**config.mk**
```make
export PLATFORM = asap7
export DESIGN_NAME = alu_pipe
export DESIGN_NICKNAME = d
export VERILOG_FILES = /design/src/rtl/alu_pkg.sv /design/src/rtl/alu_mul_iter.sv /design/src/rtl/alu_pipe.sv
export SDC_FILE = /design/constraint.sdc
export NUM_CORES = 2
export LEC_CHECK = 0
export BUFFER_PORTS_ARGS = -buffer_cell BUFx4_ASAP7_75t_R
export CAP_MARGIN = 20
export CORE_MARGIN = 1.2
export CORE_UTILIZATION = 35
export CORNER = WC
export CTS_BUF_LIST = BUFx4_ASAP7_75t_R
export DETAILED_ROUTE_END_ITERATION = 8
export PLACE_DENSITY = 0.63
export SETUP_SLACK_MARGIN = 30.0
export SLEW_MARGIN = 20
export SYNTH_ARGS = -nofsm -noshare
export SYNTH_HDL_FRONTEND = slang
export SYNTH_SLANG_ARGS = --single-unit
```
**constraint.sdc**
```tcl
# times in ps, capacitances in fF
create_clock -name clk -period 1690 [get_ports clk]
set_clock_uncertainty 5 [all_clocks]
set_input_delay 84.5 -clock clk [delete_from_list [all_inputs] [get_ports clk]]
set_output_delay 84.5 -clock clk [all_outputs]
set_load 0.5 [all_outputs]
```
**src/rtl/alu_pkg.sv**
```systemverilog
// Shared opcode, FSM-state and flag-index definitions for the pipelined ALU.
package alu_pkg;

  localparam logic [3:0] OP_ADD  = 4'd0;
  localparam logic [3:0] OP_SUB  = 4'd1;
  localparam logic [3:0] OP_AND  = 4'd2;
  localparam logic [3:0] OP_OR   = 4'd3;
  localparam logic [3:0] OP_XOR  = 4'd4;
  localparam logic [3:0] OP_SLL  = 4'd5;
  localparam logic [3:0] OP_SRL  = 4'd6;
  localparam logic [3:0] OP_SRA  = 4'd7;
  localparam logic [3:0] OP_SLT  = 4'd8;
  localparam logic [3:0] OP_SLTU = 4'd9;
  localparam logic [3:0] OP_MUL  = 4'd10;

  typedef enum logic [0:0] {
    ST_IDLE = 1'b0,
    ST_MUL  = 1'b1
  } state_t;

  localparam int FLAG_Z = 0;
  localparam int FLAG_N = 1;
  localparam int FLAG_C = 2;
  localparam int FLAG_V = 3;
  localparam int FLAG_W = 4;

endpackage

```
**src/rtl/alu_mul_iter.sv**
```systemverilog
// Iterative shift-add multiplier: one partial product per cycle, WIDTH steps.
// o_done is asserted combinationally during the final step together with the product.
module alu_mul_iter
  import alu_pkg::*;
#(
  parameter int WIDTH = 64
) (
  input  logic             clk,
  input  logic             rst_n,
  input  logic             i_start,
  input  logic [WIDTH-1:0] i_a,
  input  logic [WIDTH-1:0] i_b,
  output logic             o_done,
  output logic [WIDTH-1:0] o_product
);

  localparam int CNT_W = $clog2(WIDTH);

  logic [WIDTH-1:0] r_mcand;
  logic [WIDTH-1:0] r_mplier;
  logic [WIDTH-1:0] r_acc;
  logic [CNT_W-1:0] r_cnt;
  logic             r_active;
  logic [WIDTH-1:0] w_acc_next;

  assign w_acc_next = r_acc + (r_mplier[0] ? r_mcand : '0);
  assign o_done     = r_active && (r_cnt == CNT_W'(WIDTH - 1));
  assign o_product  = w_acc_next;

  always_ff @(posedge clk or negedge rst_n) begin
    if (!rst_n) begin
      r_mcand  <= '0;
      r_mplier <= '0;
      r_acc    <= '0;
      r_cnt    <= '0;
      r_active <= 1'b0;
    end else if (i_start) begin
      r_mcand  <= i_a;
      r_mplier <= i_b;
      r_acc    <= '0;
      r_cnt    <= '0;
      r_active <= 1'b1;
    end else if (r_active) begin
      r_acc    <= w_acc_next;
      r_mcand  <= r_mcand << 1;
      r_mplier <= r_mplier >> 1;
      if (o_done) begin
        r_cnt    <= '0;
        r_active <= 1'b0;
      end else begin
        r_cnt <= r_cnt + 1'b1;
      end
    end
  end

endmodule

```
**src/rtl/alu_pipe.sv**
```systemverilog
// Handshaked ALU: single-cycle ops land in the result register one edge after accept;
// MUL (optional) runs through the iterative multiplier and holds off new input meanwhile.
module alu_pipe
  import alu_pkg::*;
#(
  parameter int WIDTH  = 64,
  parameter bit MUL_EN = 1'b1,
  parameter int SH_W   = $clog2(WIDTH)
) (
  input  logic             clk,
  input  logic             rst_n,
  input  logic             in_valid,
  output logic             in_ready,
  input  logic [WIDTH-1:0] in_a,
  input  logic [WIDTH-1:0] in_b,
  input  logic [3:0]       in_op,
  output logic             out_valid,
  input  logic             out_ready,
  output logic [WIDTH-1:0] out_result,
  output logic             out_zero,
  output logic             out_neg,
  output logic             out_carry,
  output logic             out_ovf,
  output logic             busy
);

  state_t             r_state;
  logic               r_out_valid;
  logic [WIDTH-1:0]   r_result;
  logic [FLAG_W-1:0]  r_flags;
  logic               r_busy;

  logic [WIDTH:0]     w_sum;
  logic [WIDTH:0]     w_diff;
  logic [SH_W-1:0]    w_shamt;
  logic [WIDTH-1:0]   w_res;
  logic               w_carry;
  logic               w_ovf;
  logic [FLAG_W-1:0]  w_flags;
  logic [FLAG_W-1:0]  w_mul_flags;
  logic               w_is_mul;
  logic               w_in_fire;
  logic               w_mul_done;
  logic [WIDTH-1:0]   w_mul_product;

  assign in_ready  = (r_state == ST_IDLE) && (!r_out_valid || out_ready);
  assign w_in_fire = in_valid && in_ready;
  assign w_is_mul  = MUL_EN && (in_op == OP_MUL);

  assign w_sum   = {1'b0, in_a} + {1'b0, in_b};
  assign w_diff  = {1'b0, in_a} - {1'b0, in_b};
  assign w_shamt = in_b[SH_W-1:0];

  // The extra top bit of w_diff is the unsigned borrow, shared by SUB and SLTU.
  always_comb begin
    w_res   = '0;
    w_carry = 1'b0;
    w_ovf   = 1'b0;
    case (in_op)
      OP_ADD: begin
        w_res   = w_sum[WIDTH-1:0];
        w_carry = w_sum[WIDTH];
        w_ovf   = (in_a[WIDTH-1] == in_b[WIDTH-1]) && (w_sum[WIDTH-1] != in_a[WIDTH-1]);
      end
      OP_SUB: begin
        w_res   = w_diff[WIDTH-1:0];
        w_carry = w_diff[WIDTH];
        w_ovf   = (in_a[WIDTH-1] != in_b[WIDTH-1]) && (w_diff[WIDTH-1] != in_a[WIDTH-1]);
      end
      OP_AND:  w_res = in_a & in_b;
      OP_OR:   w_res = in_a | in_b;
      OP_XOR:  w_res = in_a ^ in_b;
      OP_SLL:  w_res = in_a << w_shamt;
      OP_SRL:  w_res = in_a >> w_shamt;
      OP_SRA:  w_res = $signed(in_a) >>> w_shamt;
      OP_SLT:  w_res = {{(WIDTH-1){1'b0}}, $signed(in_a) < $signed(in_b)};
      OP_SLTU: begin
        w_res   = {{(WIDTH-1){1'b0}}, w_diff[WIDTH]};
        w_carry = w_diff[WIDTH];
      end
      default: ;
    endcase
  end

  always_comb begin
    w_flags              = '0;
    w_flags[FLAG_Z]      = (w_res == '0);
    w_flags[FLAG_N]      = w_res[WIDTH-1];
    w_flags[FLAG_C]      = w_carry;
    w_flags[FLAG_V]      = w_ovf;
    w_mul_flags          = '0;
    w_mul_flags[FLAG_Z]  = (w_mul_product == '0);
    w_mul_flags[FLAG_N]  = w_mul_product[WIDTH-1];
  end

  if (MUL_EN) begin : g_mul
    alu_mul_iter #(
      .WIDTH(WIDTH)
    ) u_mul (
      .clk       (clk),
      .rst_n     (rst_n),
      .i_start   (w_in_fire && w_is_mul),
      .i_a       (in_a),
      .i_b       (in_b),
      .o_done    (w_mul_done),
      .o_product (w_mul_product)
    );
  end else begin : g_no_mul
    assign w_mul_done    = 1'b0;
    assign w_mul_product = '0;
  end

  // A load on the same edge as a consume overrides the clear, giving back-to-back results.
  always_ff @(posedge clk or negedge rst_n) begin
    if (!rst_n) begin
      r_state     <= ST_IDLE;
      r_out_valid <= 1'b0;
      r_result    <= '0;
      r_flags     <= '0;
      r_busy      <= 1'b0;
    end else begin
      if (r_out_valid && out_ready) begin
        r_out_valid <= 1'b0;
      end
      case (r_state)
        ST_IDLE: begin
          if (w_in_fire) begin
            if (w_is_mul) begin
              r_state <= ST_MUL;
              r_busy  <= 1'b1;
            end else begin
              r_result    <= w_res;
              r_flags     <= w_flags;
              r_out_valid <= 1'b1;
            end
          end
        end
        ST_MUL: begin
          if (w_mul_done) begin
            r_result    <= w_mul_product;
            r_flags     <= w_mul_flags;
            r_out_valid <= 1'b1;
            r_busy      <= 1'b0;
            r_state     <= ST_IDLE;
          end
        end
        default: begin
          r_state <= ST_IDLE;
          r_busy  <= 1'b0;
        end
      endcase
    end
  end

  assign out_valid  = r_out_valid;
  assign out_result = r_result;
  assign out_zero   = r_flags[FLAG_Z];
  assign out_neg    = r_flags[FLAG_N];
  assign out_carry  = r_flags[FLAG_C];
  assign out_ovf    = r_flags[FLAG_V];
  assign busy       = r_busy;

endmodule

```
==> metrics.md <==
| Metric | Value |
|---|---|
| Setup TNS | 0 ps |
| CTS tree | built |
| Synth async-reset ratio | 100% |
| Tightest Pin Transition | 266 ps |
| Period minus WS final | between 1000 and 1500 ps |
| Net switching power of the design | between 0.8 and 0.9 mW |
| Minimum hold slack | roughly 13 ps |
| Routed WL | 25800 µm |
| Reg-to-reg slack, setup | about 420 ps |
| DR iter-0 viols | 2149 |
| Share of layout cells above drive strength 1 | a little over two fifths |
| DIE WIDTH | 46.0 µm |
| Max-slew headroom | between 10% and 20% |
| Setup crit start | g_mul.u_mul.r_mplier[0] |
| Main area contributors after synthesis | DFFASRHQNx1 15%, AO21x1 8.8%, OA211x2 7.1% |
| Most frequent CP cell | NOR2x1 |
| Pin count of the biggest net entering global routing | 93 |
| Clock-pin slew on the worst setup and hold paths | between 20 and 30 ps |
| Post-DR vias/cell | between 9 and 10 |
| Int Power | 1.11 mW |
| Dpl cells | roughly 6.3k |
| Min-Delay Path Class | in -> reg |
| Hold-fix buffers, CTS | 171 |
| WP depth | 18 |
| Clock Power Share | under 10% |
| # rows | 160 |
| Final net count | ~6.3k |
| Leakage | 7100 nW |
| Starting Density | between 30% and 40% |
| H-tree levels | 2 |
| TritonCTS Buffers | 49 |
| Layout Cells excl Fill | 6569 |
| Crit path cell chain | BUFx5, BUFx5, BUFx3, NOR2x1, XNOR2x2, NAND2x1, OA21x2, NOR2x1, AO221x1, AO21x1, AO221x1, NOR2x1, XOR2x2, AND5x1, AND4x1, AND5x1, AOI21x1, AOI22x1 |
| PD cells | roughly 2900 nW/µm² |
| RSZ-0062 raised after global routing | no |
| Routed Antenna Nets | 0 |
| CP peak stage delay | between 100 and 150 ps |
| Delay-heaviest family, CP | buffers and inverters |
| Synth top area share | roughly 15% |
| Comb power frac | roughly three quarters |
| DP HPWL | 20400 µm |
| Die height | approximately 46 µm |
| Routed length per instance | 3.93 µm |
| ANT cells | 0 |
| Post-route clock period utilization | between 70% and 80% |
| Top cell type by total area after synthesis | DFFASRHQNx1 |
| Pwr Total | roughly 2.0 mW |
| Ys flop type | DFFASRHQNx1 |
| Worst Path Max Fanout | 78 |
| Worst Setup Start Kind | flip-flop |
| Number of synthesis warnings | 1 |
| IO Port Bufs | between 200 and 250 |
| Count leader, synth | AO21x1 |
| Vias in the first global route | between 50k and 60k |
| VDD IR max | ~2.2 mV |
| Yosys cell types | 51 |
| Seq pwr share | 18.9% |
| Critical path type | reg -> reg |
| DR vias | roughly 64k |
| Syn_area_per_cell | about 0.11 µm² |
| Count of endpoints failing setup in the final report | 0 |
| Grt ovf | 0 |
| CP Capture Type | flip-flop |
| Number of fill cells | ~9.4k |
| Worst reg2reg path depth | 18 |
| Register area share after synthesis | 15.3% |
| Final GP Congestion | around 0.73 |
| WP data arrival | 1376 ps |
| Die Area | 2110 µm² |
| Switch share | around 44% |
| IO Pins | around 210 |
| Seq cells post-synth | between 200 and 300 |
| Run status | finished clean |
| WP data required | about 1800 ps |
| Maximum clock insertion buffer count | 3 |
| Synth Cell Area | 665 µm² |
| End of the worst register-to-register path | r_flags[0] |
| Core ar. | between 1500 and 2000 µm² |
| First-pass GRT wire length | roughly 35000 µm |
| Max cap viols | 0 |
| Clk root buf | BUFx4 |
| Drt pass-1 iters | 8 |
| CTS sink cnt | between 200 and 300 |
| # DRC | 0 |
| Hold violation count in the final report | 0 |
| Syn-to-layout area delta | 5.12% |
| Overall routing resource usage | 13.8% |
| Commonest cells in the netlist | 667 x AO21x1, 448 x BUFx2, 420 x INVx1, 420 x NAND2x1, 403 x OA211x2 |
| Worst Setup EP | r_flags[0] |
| Cells after synthesis | 5878 |
| Fmax | about 790 MHz |
| Final slew viol count | 0 |
| R2r startpoint | g_mul.u_mul.r_mplier[0] |
| Clk Latency, worst-skew pair | 159 ps |
| Setup bufs post-CTS | 0 |
| Buf/Inv on CP | 3 |
| Slowest-stage cell, CP | BUFx5 |
-- final cells by class --
cell class	instances	area, µm²	share of cell area, %
timing repair buffer	476	44.1	6.31
sequential	269	102	14.6
clock buffer	63	6.43	0.920
tap	401	11.7	1.67
multi-input combinational	4650	503	72.0
clock inverter	17	1.05	0.150
tie	269	11.8	1.68
inverter	424	18.9	2.70
-- through the flow --
stage / cell area (µm²) / setup WS [ps] / util [%]
4_1_cts: 694 / 471 / 36.9
3_5_place_dp: 674 / 440 / 35.8
3_3_place_gp: 674 / 443 / 35.8
5_1_grt: 699 / 406 / 37.2
6_report: 699 / 425 / 37.2
2_1_floorplan: 676 / 246 / -
-- tightest hold or removal path: cells and delay by family --
family                 cells  cell delay [ps]
buffers and inverters      2               71
AO/OA/AOI/OAI              1               37
-- worst min path at each step --
stage | start | to | slack, ps | depth (start not counted)
CTS | in_b[47] | g_mul.u_mul.r_mplier[47] | 0.2 | 3
floorplan | rst_n | busy | 51 | 0
global route | in_a[21] | g_mul.u_mul.r_mcand[21] | 0.1 | 3
detailed placement | out_valid | out_valid | 84 | 1
finish | in_b[28] | g_mul.u_mul.r_mplier[28] | 13 | 3
global placement | out_valid | out_valid | 83 | 1
-- cell usage in the layout (no fill, tap or decap), types with 57 or more instances in the layout --
cell type	instances
AND4x1	80
XNOR2x2	257
AOI22x1	68
BUFx4	266
AND2x2	401
AO21x1	666
NOR2x1	209
TIEHIx1	269
MAJx2	180
AOI21x1	107
BUFx2	221
OAI21x1	144
OA211x2	403
XOR2x2	85
AO221x1	100
NAND2x1	420
AO22x1	57
OR2x2	207
OR3x1	259
AND3x1	187
INVx1	413
OR4x1	89
OA21x2	372
DFFASRHQNx1	269
-- per-layer routing --
metal / wire, µm / track usage (%) / vias up
M5: 1140 / 3.62 / 83
M6: 123 / 0.304 / 8
M4: 4770 / 7.32 / 862
M1: - / - / 21400
M2: 8130 / 30.5 / 35200
M3: 11600 / 26.3 / 6669
M7: 20 / 0.0994 / -
-- power by group through the flow --
stage	sequential (mW)	combinational [mW]	clock (mW)
global route	0.387	1.56	0.120
floorplan	0.316	1.32	0
finish	0.381	1.52	0.113
global placement	0.381	1.48	0
CTS	0.379	1.49	0.113
detailed placement	0.382	1.48	0
-- logic make-up (layout without fill, tap and decap cells) --
logic type	after synthesis	count (layout)	synth area share, %
adder cells (fa/ha/maj)	183	183	3.65
other	1	269	0.00658
AND/OR/NAND/NOR	1940	1940	26.4
XOR/XNOR	346	346	8.36
AO/OA/AOI/OAI	2181	2181	37.2
buffers and inverters	958	980	9.00
flip-flops	269	269	15.3
-- sequential cells by signal (all words and copies together), names as in the netlist --
register	count
g_mul.u_mul.r_cnt	6
r_state	1
busy	1
g_mul.u_mul.r_mplier	64
out_valid	1
r_flags	4
g_mul.u_mul.r_acc	64
g_mul.u_mul.r_active	1
out_result	63
g_mul.u_mul.r_mcand	64
Note: power is estimated with default switching activity, not from simulation.
